<file path="config.mk">
export PLATFORM = ihp-sg13g2
export DESIGN_NAME = video_timing_gen
export DESIGN_NICKNAME = d
export VERILOG_FILES = /design/src/rtl/video_timing_gen.sv
export SDC_FILE = /design/constraint.sdc
export NUM_CORES = 1
export LEC_CHECK = 0
export ABC_CLOCK_PERIOD_IN_PS = 8950
export BUFFER_PORTS_ARGS = -buffer_cell sg13g2_buf_1
export CAP_MARGIN = 0
export CORE_ASPECT_RATIO = 2
export CORE_UTILIZATION = 39
export CTS_BUF_LIST = sg13g2_buf_4 sg13g2_buf_8
export DETAILED_ROUTE_END_ITERATION = 16
export GPL_TIMING_DRIVEN = 0
export MAX_ROUTING_LAYER = Metal4
export PLACE_DENSITY = 0.55
export SYNTH_ARGS = -nofsm -noshare
export SYNTH_HDL_FRONTEND = slang
export SYNTH_SLANG_ARGS = --single-unit
</file>
<file path="constraint.sdc">
create_clock -name clock -period 8.95 [get_ports clock]
set_input_delay 1.79 -clock clock [delete_from_list [all_inputs] [get_ports clock]]
set_output_delay 1.79 -clock clock [all_outputs]
set_load 0.01 [all_outputs]
</file>
<file path="src/rtl/video_timing_gen.sv">
`default_nettype none
// ============================================================================
//  Module   : video_timing_gen
//  Brief    : Mode-switchable progressive/interlaced raster timing generator
//             with shadowed timings applied only at frame boundaries.
//  Revision : 1.0 - initial release
// ============================================================================
module video_timing_gen #(
    parameter int CW          = 12,
    parameter int FRAME_CNT_W = 8
) (
    input  logic                   clock,
    input  logic                   reset,
    input  logic [CW-1:0]          mode_h_active,
    input  logic [CW-1:0]          mode_h_front_porch,
    input  logic [CW-1:0]          mode_h_sync,
    input  logic [CW-1:0]          mode_h_total,
    input  logic [CW-1:0]          mode_v_active,
    input  logic [CW-1:0]          mode_v_front_porch,
    input  logic [CW-1:0]          mode_v_sync,
    input  logic [CW-1:0]          mode_v_total_1,
    input  logic [CW-1:0]          mode_v_total_2,
    input  logic                   mode_h_sync_pol,
    input  logic                   mode_v_sync_pol,
    input  logic                   mode_interlaced,
    input  logic                   mode_update,
    output logic [CW-1:0]          counterX,
    output logic [CW-1:0]          counterY,
    output logic                   hsync,
    output logic                   vsync,
    output logic                   de,
    output logic                   field,
    output logic                   line_start,
    output logic                   frame_start,
    output logic [FRAME_CNT_W-1:0] frame_count,
    output logic                   update_pending
);

    localparam int                    c_EXT_W   = CW + 2;
    localparam logic [CW-1:0]         c_ONE     = CW'(1);
    localparam logic [c_EXT_W-1:0]    c_EXT_ONE = c_EXT_W'(1);

    // Shadow copy of the active mode
    logic [CW-1:0] r_h_active, r_h_front_porch, r_h_sync, r_h_total;
    logic [CW-1:0] r_v_active, r_v_front_porch, r_v_sync;
    logic [CW-1:0] r_v_total_1, r_v_total_2;
    logic          r_h_sync_pol, r_v_sync_pol, r_interlaced;

    // Internal raster position
    logic [CW-1:0] r_x, r_y;
    logic          r_field;

    // Registered outputs
    logic [CW-1:0]          r_counter_x, r_counter_y;
    logic                   r_hsync, r_vsync, r_de, r_field_out;
    logic                   r_line_start, r_frame_start;
    logic [FRAME_CNT_W-1:0] r_frame_count;
    logic                   r_update_pending;

    logic [CW-1:0]      w_vt;
    logic               w_x_last, w_y_last, w_frame_end, w_load;
    logic [CW-1:0]      w_x_next, w_y_next;
    logic               w_field_next;
    logic [c_EXT_W-1:0] w_x_ext, w_y_p1, w_ht_ext, w_half;
    logic [c_EXT_W-1:0] w_hs_start, w_hs_end;
    logic [c_EXT_W-1:0] w_vp_raw, w_vp, w_vs_first, w_vs_last;
    logic               w_shift, w_vp_wrap;
    logic               w_hs_act, w_vs_act, w_de;

    // ------------------------------------------------------------------
    // Counter stepping; a zero total collapses the counter onto 0
    // ------------------------------------------------------------------
    assign w_vt         = (r_interlaced && r_field) ? r_v_total_2 : r_v_total_1;
    assign w_x_last     = (r_h_total == '0) || (r_x >= r_h_total - c_ONE);
    assign w_y_last     = (w_vt == '0) || (r_y >= w_vt - c_ONE);
    assign w_frame_end  = w_x_last && w_y_last && (!r_interlaced || r_field);
    assign w_x_next     = w_x_last ? '0 : r_x + c_ONE;
    assign w_y_next     = !w_x_last ? r_y : (w_y_last ? '0 : r_y + c_ONE);
    assign w_field_next = (w_x_last && w_y_last) ? (r_interlaced && !r_field) : r_field;
    assign w_load       = reset || (w_frame_end && (r_update_pending || mode_update));

    // ------------------------------------------------------------------
    // Sync and data-enable decode, in widened arithmetic to avoid wrap
    // ------------------------------------------------------------------
    assign w_x_ext    = {2'b00, r_x};
    assign w_y_p1     = {2'b00, r_y} + c_EXT_ONE;
    assign w_ht_ext   = {2'b00, r_h_total};
    assign w_half     = {3'b000, r_h_total[CW-1:1]};
    assign w_hs_start = {2'b00, r_h_active} + {2'b00, r_h_front_porch};
    assign w_hs_end   = w_hs_start + {2'b00, r_h_sync};
    assign w_hs_act   = (w_x_ext >= w_hs_start) && (w_x_ext < w_hs_end);

    // Field 1 moves the vsync edges by half a line, possibly into the next line
    assign w_shift    = r_interlaced && r_field;
    assign w_vp_raw   = w_hs_start + (w_shift ? w_half : '0);
    assign w_vp_wrap  = w_shift && (w_vp_raw >= w_ht_ext);
    assign w_vp       = w_vp_wrap ? (w_vp_raw - w_ht_ext) : w_vp_raw;
    assign w_vs_first = {2'b00, r_v_active} + {2'b00, r_v_front_porch}
                      + (w_vp_wrap ? c_EXT_ONE : '0);
    assign w_vs_last  = w_vs_first + {2'b00, r_v_sync};

    // Comparing y+1 keeps the "line before VS" case free of underflow
    assign w_vs_act   = (r_v_sync != '0) &&
                        (((w_y_p1 == w_vs_first) && (w_x_ext >= w_vp)) ||
                         ((w_y_p1 >  w_vs_first) && (w_y_p1 < w_vs_last)) ||
                         ((w_y_p1 == w_vs_last)  && (w_x_ext <  w_vp)));

    assign w_de       = (r_x < r_h_active) && (r_y < r_v_active);

    // ------------------------------------------------------------------
    // Shadow mode registers
    // ------------------------------------------------------------------
    always_ff @(posedge clock) begin
        if (w_load) begin
            r_h_active      <= mode_h_active;
            r_h_front_porch <= mode_h_front_porch;
            r_h_sync        <= mode_h_sync;
            r_h_total       <= mode_h_total;
            r_v_active      <= mode_v_active;
            r_v_front_porch <= mode_v_front_porch;
            r_v_sync        <= mode_v_sync;
            r_v_total_1     <= mode_v_total_1;
            r_v_total_2     <= mode_v_total_2;
            r_h_sync_pol    <= mode_h_sync_pol;
            r_v_sync_pol    <= mode_v_sync_pol;
            r_interlaced    <= mode_interlaced;
        end
    end

    // ------------------------------------------------------------------
    // Raster counters, frame bookkeeping and output register stage
    // ------------------------------------------------------------------
    always_ff @(posedge clock) begin
        if (reset) begin
            r_x              <= '0;
            r_y              <= '0;
            r_field          <= 1'b0;
            r_counter_x      <= '0;
            r_counter_y      <= '0;
            r_hsync          <= ~mode_h_sync_pol;
            r_vsync          <= ~mode_v_sync_pol;
            r_de             <= 1'b0;
            r_field_out      <= 1'b0;
            r_line_start     <= 1'b0;
            r_frame_start    <= 1'b0;
            r_frame_count    <= '0;
            r_update_pending <= 1'b0;
        end else begin
            r_counter_x   <= r_x;
            r_counter_y   <= r_y;
            r_hsync       <= ~(w_hs_act ^ r_h_sync_pol);
            r_vsync       <= ~(w_vs_act ^ r_v_sync_pol);
            r_de          <= w_de;
            r_field_out   <= r_field;
            r_line_start  <= (r_x == '0);
            r_frame_start <= (r_x == '0) && (r_y == '0) && !r_field;

            r_x     <= w_x_next;
            r_y     <= w_y_next;
            r_field <= w_field_next;

            if (w_frame_end) begin
                r_frame_count    <= r_frame_count + FRAME_CNT_W'(1);
                r_update_pending <= 1'b0;
            end else if (mode_update) begin
                r_update_pending <= 1'b1;
            end
        end
    end

    assign counterX       = r_counter_x;
    assign counterY       = r_counter_y;
    assign hsync          = r_hsync;
    assign vsync          = r_vsync;
    assign de             = r_de;
    assign field          = r_field_out;
    assign line_start     = r_line_start;
    assign frame_start    = r_frame_start;
    assign frame_count    = r_frame_count;
    assign update_pending = r_update_pending;

endmodule
`default_nettype wire
</file>
==> key figures, run 1 <==
Floorplanning
  • # IOs: 153
  • Die Footprint: 95,030 um2
  • Starting Density: 0.3928
  • Die W: 226.9 um
  • Die height: 418.8 um
  • CORE AREA: approximately 73,000 um2
  • N_taps: 0
  • Rows: between 100 and 150

Clocking
  • Clock Latency Late Sink: 330 ps
  • Htree depth: 5
  • # hold bufs at CTS: 0
  • CTS root buffer: buf_8
  • CTS tree: done
  • Total CTS buffers: ~50
  • Clock slew at reported path FFs: 30 ps
  • Postcts setup bufs: 0
  • Post-CTS Resized: 0
  • Clock sink count: 175
  • Longest Clk Path Bufs: 3

Pwr
  • Pwr dens: 86.89 nW/um2
  • Clock share of power: 0.234
  • IR Drop Worst-Case VDD: approximately 2.1 mV
  • Sw Pwr: 913.2 uW
  • Switching share of power: 0.3173
  • Reg power frac: 0.390
  • Pint: between 1.5 and 2 mW
  • Comb pwr share: 0.376
  • Total leakage power: 2606 nW

Global route
  • Initial antenna violation count: 0
  • GR Util All Layers: 0.1471
  • Vias in the first global route: 15,660
  • Global-route wire length before repair: roughly 110,000 um
  • Overflow after GRT: 0
  • Largest net degree at the start of global routing: 17

Placed design
  • GPL Wtd Cong: ~0.62
  • Worst slack at placement: between 2000 and 2500 ps
  • Hpwl dp: 64,790 um
  • Buffers on Ports: ~150

Critical path
  • Critical Path RT: 9120 ps
  • Most used cell, CP: o21ai_1
  • Slowest CP cell: a221oi_1
  • Max stage delay on crit path: about 300 ps
  • Worst-path fanout max: 8
  • Worst setup SP type: flop
  • CP Class: flop to flop
  • Flop2flop setup slack: about 2200 ps
  • Critical Path End Type: flop
  • WP data arrival: about 7000 ps

Cells and area
  • Nets: 2,762
  • Multi-input gate area: 17,410 um2
  • Highest-count cells in the layout ignoring fill and taps: buf_1 (485), nor2_1 (207), dfrbpq_1 (175), tiehi (175), nand2_1 (172)
  • Share of layout cells above drive strength 1: 0.04359
  • # diodes: 0
  • Layout area overhead: 15.32%
  • Commonest non-fill, non-tap cell in the layout: buf_1
  • FILL cells: 4,685
  • Reg area: 8573 um2

Detailed routing
  • WL per Instance: 29.22 um
  • ANT nets after route: 0
  • Residual DRC: 0
  • Final WL: 77,750 um
  • Initial DRC count: 1,188
  • Vias: 16,850
  • First-pass iteration count of the detailed router: 7
  • Detail-routed via count per cell: 6.332

Logic synthesis
  • Seq/Total Area, Yosys: 0.2985
  • Warnings from Yosys: 1
  • Mapped Area: 28,720 um2
  • Yosys cell types: 40
  • Cells after Synth: about 2,200
  • Avg Synthesized Cell Area: about 13 um2
  • Post-synthesis register bit count: 175

Outcome
  • Status: finished with violations
  • Failing checks: fanout limit

Timing
  • Max-fanout violation count: 1
  • Slew HR: 0.8320
  • Worst slew pin tran: 421.3 ps
  • Worst hold slack: 308.6 ps
  • Final setup viols: 0
  • Min setup slack post-route: 2176 ps
  • Worst Skew: about 13 ps
  • Crit path time final: 6774 ps
  • Max-slew violations: 0
  • Setup TNS: 0 ps
  • Final hold violation count: 0
  • Fmax: between 100 and 150 MHz
  • RSZ-0062 raised after global routing: false
  • Post-route clock period utilization: 0.7569

Worst hold path
  • Hold Crit Class: flop to flop

Flow run
  • # Max-Cap Violations: 0
==> per-stage QoR <==
step                total power, mW  area (um2)  instances    util
finish                        2.878       33130       2661  0.4530
global route                  3.041       33130       2661  0.4530
CTS                           2.882       33130       2661  0.4530
detailed placement            2.199       31890       2597  0.4361
global placement              2.149       31080       2486  0.4251
floorplan                     1.944       29990       2335       -
==> area by class of cell <==
| cell class | count | area share |
|---|---|---|
| plain buffers | 275 | 0.06956 |
| clock buffers | 49 | 0.03489 |
| clock inverters | 15 | 0.002465 |
| inverters | 78 | 0.01287 |
| multi-input cells | 1632 | 0.5257 |
| flip-flops and latches | 175 | 0.2588 |
| tie cells | 175 | 0.03834 |
| repair buffers | 262 | 0.05740 |
==> power groups by stage <==
stage	clock network [mW]	logic, mW	registers (mW)
CTS	0.685	1.07	1.12
global route	0.722	1.19	1.13
finish	0.673	1.08	1.12
global placement	0	1.02	1.13
floorplan	0	0.818	1.13
detailed placement	0	1.07	1.13
==> per-layer routing <==
layer	up-vias	track usage	routed length, um
Metal1	8382	-	-
Metal2	7694	0.3132	45370
Metal3	773	0.1243	25910
Metal4	0	0.009313	6468
Metal5	-	-	0
==> final timing paths <==
check,from,endpoint,cells after the start
hold / removal,r_v_sync_pol$_DFFE_PP_,r_v_sync_pol$_DFFE_PP_,2
hold reg to reg,r_v_sync_pol$_DFFE_PP_,r_v_sync_pol$_DFFE_PP_,2
setup / recovery,r_h_front_porch[0]$_DFFE_PP_,vsync$_DFF_P_,41
setup reg to reg,r_h_front_porch[0]$_DFFE_PP_,vsync$_DFF_P_,41
==> cells in the mapped netlist <==
| cell | n | area (um2) |
|---|---|---|
| buf_1 | 223 | 1618 |
| nor2_1 | 207 | 1502 |
| dfrbpq_1 | 175 | 8573 |
| nand2_1 | 172 | 1248 |
| o21ai_1 | 162 | 1470 |
| a21oi_1 | 143 | 1297 |
| mux2_1 | 140 | 2540 |
| xnor2_1 | 128 | 1858 |
| nand3_1 | 86 | 780.2 |
| nor3_1 | 82 | 743.9 |
| inv_1 | 77 | 419.1 |
| and2_1 | 53 | 480.8 |
| a221oi_1 | 51 | 740.3 |
| a21o_1 | 44 | 558.8 |
| a22oi_1 | 43 | 466.5 |
| nand4_1 | 42 | 457.2 |
| nand2b_1 | 41 | 372.0 |
| nor4_1 | 39 | 424.6 |
| or2_1 | 35 | 317.5 |
| xor2_1 | 33 | 479.0 |
| buf_2 | 30 | 272.2 |
| nor2b_1 | 30 | 272.2 |
| and4_1 | 22 | 319.3 |
| or3_1 | 22 | 279.4 |
| or4_1 | 18 | 261.3 |
| and3_1 | 14 | 177.8 |
| buf_4 | 14 | 203.2 |
| nand3b_1 | 11 | 139.7 |
| buf_8 | 7 | 165.1 |
| nor4_2 | 4 | 87.09 |
| nand2_2 | 3 | 32.66 |
| mux2_2 | 2 | 39.92 |
| a21o_2 | 1 | 14.52 |
| and3_2 | 1 | 12.70 |
| buf_16 | 1 | 45.36 |
| inv_2 | 1 | 7.258 |
| nor2_2 | 1 | 10.89 |
| nor3_2 | 1 | 16.33 |
| or2_2 | 1 | 10.89 |
| tiehi | 1 | 7.258 |
==> critical path: cells and delay by family (launching register included) <==
| family | cells | cell delay (ps) |
|---|---|---|
| muxes | 1 | 160 |
| and+or+nand+nor | 10 | 1710 |
| xor gates and xnor gates | 2 | 440 |
| DFF | 1 | 180 |
| buffers and inverters | 14 | 2020 |
| AOI/OAI and AO/OA | 14 | 2140 |
==> cell families (layout without fill, tap and decap cells) <==
family | after synthesis | after routing | synth area share
XOR/XNOR | 161 | 161 | 0.08136
AND/OR/NAND/NOR | 885 | 885 | 0.2767
flip-flops | 175 | 175 | 0.2985
AO/OA/AOI/OAI | 444 | 444 | 0.1583
other | 1 | 175 | 0.0002527
buffers and inverters | 353 | 679 | 0.09507
multiplexers | 142 | 142 | 0.08983
Note: power is estimated with default switching activity, not from simulation.
==> run 2, diff against run 1 <==
--- a/config.mk
+++ b/config.mk
@@ -5,7 +5,8 @@
 export SDC_FILE = /design/constraint.sdc
 export NUM_CORES = 1
 export LEC_CHECK = 0
-export ABC_CLOCK_PERIOD_IN_PS = 8950
+export ABC_AREA = 1
+export ABC_CLOCK_PERIOD_IN_PS = 5900
 export BUFFER_PORTS_ARGS = -buffer_cell sg13g2_buf_1
 export CAP_MARGIN = 0
 export CORE_ASPECT_RATIO = 2
@@ -14,7 +15,7 @@
 export DETAILED_ROUTE_END_ITERATION = 16
 export GPL_TIMING_DRIVEN = 0
 export MAX_ROUTING_LAYER = Metal4
-export PLACE_DENSITY = 0.55
+export PLACE_DENSITY = 0.59
 export SYNTH_ARGS = -nofsm -noshare
 export SYNTH_HDL_FRONTEND = slang
 export SYNTH_SLANG_ARGS = --single-unit
==> constraint.sdc (replaced) <==
create_clock -name clock -period 5.9 [get_ports clock]
set_input_delay 1.18 -clock clock [delete_from_list [all_inputs] [get_ports clock]]
set_output_delay 1.18 -clock clock [all_outputs]
set_load 0.01 [all_outputs]
==> key figures, run 2 <==
Placed design
  • Hpwl dp: 46,900 um (-28%)
  • Buffers on Ports: 151 (unchanged)
  • GPL Wtd Cong: 0.6444 (+4.0%)
  • Worst slack at placement: 664.4 ps (-1634 ps)

Timing
  • Max-slew violations: 0 (unchanged)
  • Min setup slack post-route: 712.0 ps (-1464 ps)
  • Post-route clock period utilization: 0.8793 (+0.1225)
  • Worst hold slack: 285.5 ps (-23.05 ps)
  • Final setup viols: 0 (unchanged)
  • Worst slew pin tran: 540.4 ps (+119.1 ps)
  • RSZ-0062 raised after global routing: false
  • Max-fanout violation count: 1 (unchanged)
  • Final hold violation count: 0 (unchanged)
  • Fmax: 192.8 MHz (+31%)
  • Worst Skew: 8.499 ps (-4.896 ps)
  • Crit path time final: 5188 ps (-1586 ps)
  • Setup TNS: 0 ps (unchanged)
  • Slew HR: 0.7845 (-0.04749)

Critical path
  • WP data arrival: 5370 ps (-1580 ps)
  • Slowest CP cell: o21ai_1
  • Buf/Inv on CP: 3 (-11)
  • Worst-path fanout max: 8 (unchanged)
  • Most used cell, CP: nand2_2
  • Flop2flop setup slack: 710 ps (-1460 ps)
  • Critical Path End Type: flop
  • CP Class: flop to flop
  • Max stage delay on crit path: 220 ps (-80 ps)
  • CP top delay family: simple AND/OR/NAND/NOR gates
  • Worst setup SP type: flop
  • Critical Path RT: 6090 ps (-3030 ps)

Detailed routing
  • Vias: 11,930 (-29%)
  • First-pass iteration count of the detailed router: 5 (-2)
  • Top Layer Used: Metal4
  • Metal2 WL: 32,780 um (-28%)
  • Final WL: 55,400 um (-29%)
  • Metal4 wirelength from detailed routing: 3480 um (-46%)
  • Metal3 routed WL: 19,150 um (-26%)
  • Detail-routed via count per cell: 5.545 (-12%)
  • Initial DRC count: 785 (-34%)
  • Residual DRC: 0 (unchanged)
  • WL per Instance: 25.76 um (-12%)
  • ANT nets after route: 0 (unchanged)

Logic synthesis
  • Warnings from Yosys: 1 (unchanged)
  • Avg Synthesized Cell Area: 12.66 um2 (-4.8%)
  • Seq/Total Area, Yosys: 0.3936 (+0.09510)
  • Yosys cell types: 33 (-18%)
  • Synth area leader: dfrbpq_1
  • Post-synthesis simple-gate area fraction: 0.3218 (+0.04509)
  • Complex-gate fraction of the synthesized area: 0.1211 (-0.03718)
  • Most frequent cell after synthesis: nand2_1
  • Ranking of synthesized cells by area: dfrbpq_1 (39%), nand2_1 (13%), o21ai_1 (7.2%), nor2_1 (6.1%), inv_1 (5.7%)
  • Fraction of post-synthesis cell area in the top cell type by area: 0.3936 (+0.09510)
  • Largest family of logic cells by synthesized area: simple AND/OR/NAND/NOR gates
  • Ys flop type: dfrbpq_1
  • Mapped Area: 21,780 um2 (-24%)
  • Multiplexer area fraction after synthesis: 0.02749 (-0.06234)
  • Cells after Synth: 1,721 (-20%)
  • Commonest cells in the netlist: nand2_1 (388), inv_1 (228), nor2_1 (184)
  • Fraction of synthesized cell area in xor and xnor cells: 0.05798 (-0.02339)
  • Post-synthesis register bit count: 175 (unchanged)

Floorplanning
  • # IOs: 153 (unchanged)
  • Starting Density: 0.3932 (about the same)
  • Rows: 88 (-13%)
  • Die W: 202.1 um (-11%)
  • Die Footprint: 74,630 um2 (-21%)
  • N_taps: 0 (unchanged)
  • CORE AREA: 55,400 um2 (-24%)
  • Die height: 369.2 um (-12%)

Pwr
  • Clock share of power: 0.286 (+0.052)
  • Comb pwr share: 0.220 (-0.156)
  • Pwr dens: 135.5 nW/um2 (+56%)
  • Switching share of power: 0.2574 (-0.05988)
  • Total leakage power: 1938 nW (-26%)
  • Reg power frac: 0.494 (+0.104)
  • Pint: 2.582 mW (+32%)
  • IR Drop Worst-Case VDD: 3.722 mV (+77%)
  • Sw Pwr: 895.4 uW (-1.9%)

Clocking
  • CTS root buffer: buf_8
  • Clock sink count: 175 (unchanged)
  • Postcts setup bufs: 0 (unchanged)
  • Htree depth: 5 (unchanged)
  • Longest Clk Path Bufs: 3 (unchanged)
  • Clock Latency Late Sink: 320 ps (about the same)
  • Total CTS buffers: 49 (unchanged)
  • Clock slew at reported path FFs: 30 ps (about the same)
  • Post-CTS Resized: 0 (unchanged)
  • # hold bufs at CTS: 0 (unchanged)
  • CTS tree: done

Worst hold path
  • Hold Crit Class: flop to flop

Cells and area
  • Layout area overhead: 17.87%
  • Commonest non-fill, non-tap cell in the layout: nand2_1
  • Nets: 2,252 (-18%)
  • Highest-count cells in the layout ignoring fill and taps: nand2_1 (388), buf_1 (244), inv_1 (243)
  • # diodes: 0 (unchanged)
  • Share of layout cells above drive strength 1: 0.06788 (+0.02428)

Outcome
  • Failing checks: fanout limit
  • Status: finished with violations

Global route
  • Overflow after GRT: 0 (unchanged)
  • Vias in the first global route: 11,270 (-28%)
  • Global-route wire length before repair: 81,890 um (-29%)
  • Initial antenna violation count: 0 (unchanged)
  • GR Util All Layers: 0.1378 (-0.009288)
  • Largest net degree at the start of global routing: 17 (unchanged)

Flow run
  • # Max-Cap Violations: 0 (unchanged)
==> run 2: cell types whose count changed after synthesis, sizes merged, moves of 55 or more <==
cell / previous run / this run
nand2: 175 / 462
buf: 275 / 55
inv: 78 / 233
mux2: 142 / 33
a21oi: 143 / 54
xnor2: 128 / 61
nor3: 83 / 28
==> run 2: power by group through the flow <==
stage,Sequential [mW],Clock [mW],Combinational (mW)
finish,1.72,0.996,0.766
global route,1.72,1.06,0.858
global placement,1.73,0,0.739
floorplan,1.72,0,0.588
detailed placement,1.73,0,0.759
CTS,1.72,1.01,0.763
==> run 2: layer usage <==
metal | up-vias | global-route usage
Metal5 | - | -
Metal4 | 0 | 0.005864
Metal3 | 383 | 0.1209
Metal2 | 5221 | 0.2916
Metal1 | 6323 | -
==> run 2: cells by family after synthesis <==
family / after synthesis
compound gates: 277
flops: 175
simple gates: 860
xor+xnor: 87
buf+inv: 288
mux: 33
other cells: 1
==> run 2: final timing paths <==
check | from | endpoint | cells past startpoint
hold / removal | frame_count[7]$_SDFFE_PP0P_ | frame_count[7]$_SDFFE_PP0P_ | 1
setup / recovery | r_field$_SDFFE_PP0P_ | vsync$_DFF_P_ | 52
hold reg to reg | frame_count[7]$_SDFFE_PP0P_ | frame_count[7]$_SDFFE_PP0P_ | 1
setup reg to reg | r_field$_SDFFE_PP0P_ | vsync$_DFF_P_ | 52
==> run 2: metrics by stage <==
| step | util | instance area (um2) | cells | total power [mW] |
|---|---|---|---|---|
| after floorplan | - | 23050 | 1895 | 2.305 |
| after global placement | 0.4357 | 24140 | 2046 | 2.468 |
| after detailed placement | 0.4411 | 24440 | 2087 | 2.489 |
| after CTS | 0.4635 | 25680 | 2151 | 3.489 |
| after global routing | 0.4635 | 25680 | 2151 | 3.641 |
| final | 0.4635 | 25680 | 2151 | 3.479 |
==> run 2: area by class of cell <==
cell class | count | area (um2)
Multi-Input combinational cell | 1257 | 11510
Clock inverter | 15 | 81.65
Fill cell | 3557 | 29730
Timing Repair Buffer | 192 | 1393
Clock buffer | 49 | 1156
Sequential cell | 175 | 8573
Inverter | 233 | 1277
Tie cell | 175 | 1270
Buffer | 55 | 415.5
==> run 3, diff against run 2 <==
--- a/config.mk
+++ b/config.mk
@@ -9,13 +9,15 @@
 export ABC_CLOCK_PERIOD_IN_PS = 5900
 export BUFFER_PORTS_ARGS = -buffer_cell sg13g2_buf_1
 export CAP_MARGIN = 0
+export CELL_PAD_IN_SITES_DETAIL_PLACEMENT = 1
+export CELL_PAD_IN_SITES_GLOBAL_PLACEMENT = 2
 export CORE_ASPECT_RATIO = 2
-export CORE_UTILIZATION = 39
+export CORE_UTILIZATION = 34
 export CTS_BUF_LIST = sg13g2_buf_4 sg13g2_buf_8
 export DETAILED_ROUTE_END_ITERATION = 16
 export GPL_TIMING_DRIVEN = 0
 export MAX_ROUTING_LAYER = Metal4
-export PLACE_DENSITY = 0.59
+export PLACE_DENSITY = 0.79
 export SYNTH_ARGS = -nofsm -noshare
 export SYNTH_HDL_FRONTEND = slang
 export SYNTH_SLANG_ARGS = --single-unit
==> key figures, run 3 (synthesized netlist as in run 2, its figures left out) <==
Outcome
  • Status: finished with violations
  • Failing checks: fanout limit

Clocking
  • Clock slew at reported path FFs: 30 ps (about the same)
  • CTS root buffer: buf_8
  • Clock sink count: 175 (unchanged)
  • CTS tree: done
  • Longest Clk Path Bufs: 3 (unchanged)
  • Htree depth: 5 (unchanged)
  • Clock Latency Late Sink: 330 ps (about the same)
  • Total CTS buffers: 49 (unchanged)

Timing
  • Final hold violation count: 0 (unchanged)
  • Max-fanout violation count: 1 (unchanged)
  • Crit path time final: 5250 ps (+62.02 ps)
  • Final setup viols: 0 (unchanged)
  • Worst slew pin tran: 473.3 ps (-67.04 ps)
  • Fmax: 190.5 MHz (-1.2%)
  • Min setup slack post-route: 649.9 ps (-62.02 ps)
  • Setup TNS: 0 ps (unchanged)
  • Worst Skew: 14.17 ps (+5.674 ps)
  • RSZ-0062 raised after global routing: false
  • Max-slew violations: 0 (unchanged)
  • Post-route clock period utilization: 0.8898 (+0.01051)
  • Slew HR: 0.8112 (+0.02674)
  • Worst hold slack: 292.7 ps (+7.206 ps)

Critical path
  • CP Class: flop to flop
  • Worst-path fanout max: 8 (unchanged)
  • WP data arrival: 5430 ps (+60 ps)
  • Worst setup SP type: flop
  • Most used cell, CP: nand2_2
  • Max stage delay on crit path: 290 ps (+70 ps)
  • Slowest CP cell: nor4_1
  • FF-to-FF path depth: 48 (-7.7%)
  • Critical Path RT: 6080 ps (about the same)
  • Critical Path End Type: flop

Global route
  • Overflow after GRT: 0 (unchanged)
  • GR Util All Layers: 0.1400 (+0.002216)
  • Vias in the first global route: 12,230 (+8.6%)
  • Global-route wire length before repair: 93,250 um (+14%)
  • Initial antenna violation count: 0 (unchanged)
  • Largest net degree at the start of global routing: 17 (unchanged)

Floorplanning
  • # IOs: 153 (unchanged)
  • Die Footprint: 84,090 um2 (+13%)
  • Rows: 94 (+6.8%)
  • Die W: 214.0 um (+5.9%)
  • Starting Density: 0.3433 (-0.04983)
  • N_taps: 0 (unchanged)
  • CORE AREA: 63,450 um2 (+15%)
  • Die height: 393.0 um (+6.4%)

Cells and area
  • Nets: 2,256 (+0.18%)
  • Share of layout cells above drive strength 1: 0.06961 (+0.001730)
  • Design area: 25,720 um2 (+0.17%)
  • # diodes: 0 (unchanged)
  • FILL cells: 4,874 (+37%)
  • Layout area overhead: 18.07%
  • Highest-count cells in the layout ignoring fill and taps: nand2_1 (387), buf_1 (246), inv_1 (242)
  • Commonest non-fill, non-tap cell in the layout: nand2_1

Pwr
  • IR Drop Worst-Case VDD: 2.311 mV (-38%)
  • Total leakage power: 2247 nW (+16%)
  • Pwr dens: 137.1 nW/um2 (+1.2%)

Detailed routing
  • Metal2 WL: 39,850 um (+22%)
  • Residual DRC: 0 (unchanged)
  • Metal4 wirelength from detailed routing: 2291 um (-34%)
  • WL per Instance: 29.67 um (+15%)
  • Final WL: 63,940 um (+15%)
  • ANT nets after route: 0 (unchanged)
  • Vias: 11,970 (+0.36%)
  • Initial DRC count: 681 (-13%)
  • First-pass iteration count of the detailed router: 4 (-1)
  • Detail-routed via count per cell: 5.555 (+0.17%)
  • Metal3 routed WL: 21,800 um (+14%)

Placed design
  • GPL Wtd Cong: 0.6284 (-2.5%)
  • Placed Area: 24,440 um2 (unchanged)
  • Hpwl dp: 53,990 um (+15%)
  • Worst slack at placement: 301.0 ps (-363.4 ps)
  • Buffers on Ports: 151 (unchanged)

Worst hold path
  • Hold Crit Depth: 1 (unchanged)
  • Hold Crit Class: flop to flop

Flow run
  • # Max-Cap Violations: 0 (unchanged)
[run 3: critical path, delay by kind of cell (launching register included)]
kind                   cells  cell delay (ps)
AOI/OAI and AO/OA          9             1220
buffers and inverters      7             1120
DFF                        1              200
and+or+nand+nor           32             2570
[run 3: metal layers]
| layer | global-route usage | part of all wire | vias up |
|---|---|---|---|
| Metal5 | - | 0 | - |
| Metal4 | 0.003698 | 0.036 | 0 |
| Metal3 | 0.1239 | 0.34 | 233 |
| Metal2 | 0.2963 | 0.62 | 5413 |
| Metal1 | - | - | 6324 |
[run 3: where the power goes]
part | internal [mW] | total [mW] | switching [mW]
Combinational | 0.287 | 0.799 | 0.512
Clock | 0.616 | 1.01 | 0.392
Sequential | 1.68 | 1.72 | 0.0380
[run 3: what timing repair did]
| item | in CTS | in global routing |
|---|---|---|
| hold buffers | 0 | 0 |
| gates resized for setup | 0 | 3 |
| setup buffers | 0 | 4 |
| setup endpoints to repair | 0 | 1 |
[run 3: metrics by stage]
| step | std cells | power (mW) | utilization |
|---|---|---|---|
| after CTS | 2151 | 3.538 | 0.4047 |
| after global routing | 2155 | 3.702 | 0.4054 |
| after detailed placement | 2087 | 2.524 | 0.3852 |
| after global placement | 2046 | 2.496 | 0.3805 |
| after floorplan | 1895 | 2.305 | - |
| final | 2155 | 3.526 | 0.4054 |
[run 3: worst paths after layout]
check / start / end / slack (ps)
max: r_interlaced$_DFFE_PP_ / vsync$_DFF_P_ / 650
min: frame_count[7]$_SDFFE_PP0P_ / frame_count[7]$_SDFFE_PP0P_ / 290
max reg2reg: r_interlaced$_DFFE_PP_ / vsync$_DFF_P_ / 650
min reg2reg: frame_count[7]$_SDFFE_PP0P_ / frame_count[7]$_SDFFE_PP0P_ / 290
[run 3: cell type report]
| type | count | area (um2) | area share |
|---|---|---|---|
| plain buffers | 55 | 415.5 | 0.01615 |
| clock inverters | 15 | 81.65 | 0.003174 |
| flip-flops and latches | 175 | 8573 | 0.3333 |
| clock buffers | 49 | 1156 | 0.04494 |
| inverters | 233 | 1279 | 0.04973 |
| multi-input cells | 1257 | 11510 | 0.4477 |
| tie cells | 175 | 1270 | 0.04938 |
| repair buffers | 196 | 1432 | 0.05566 |
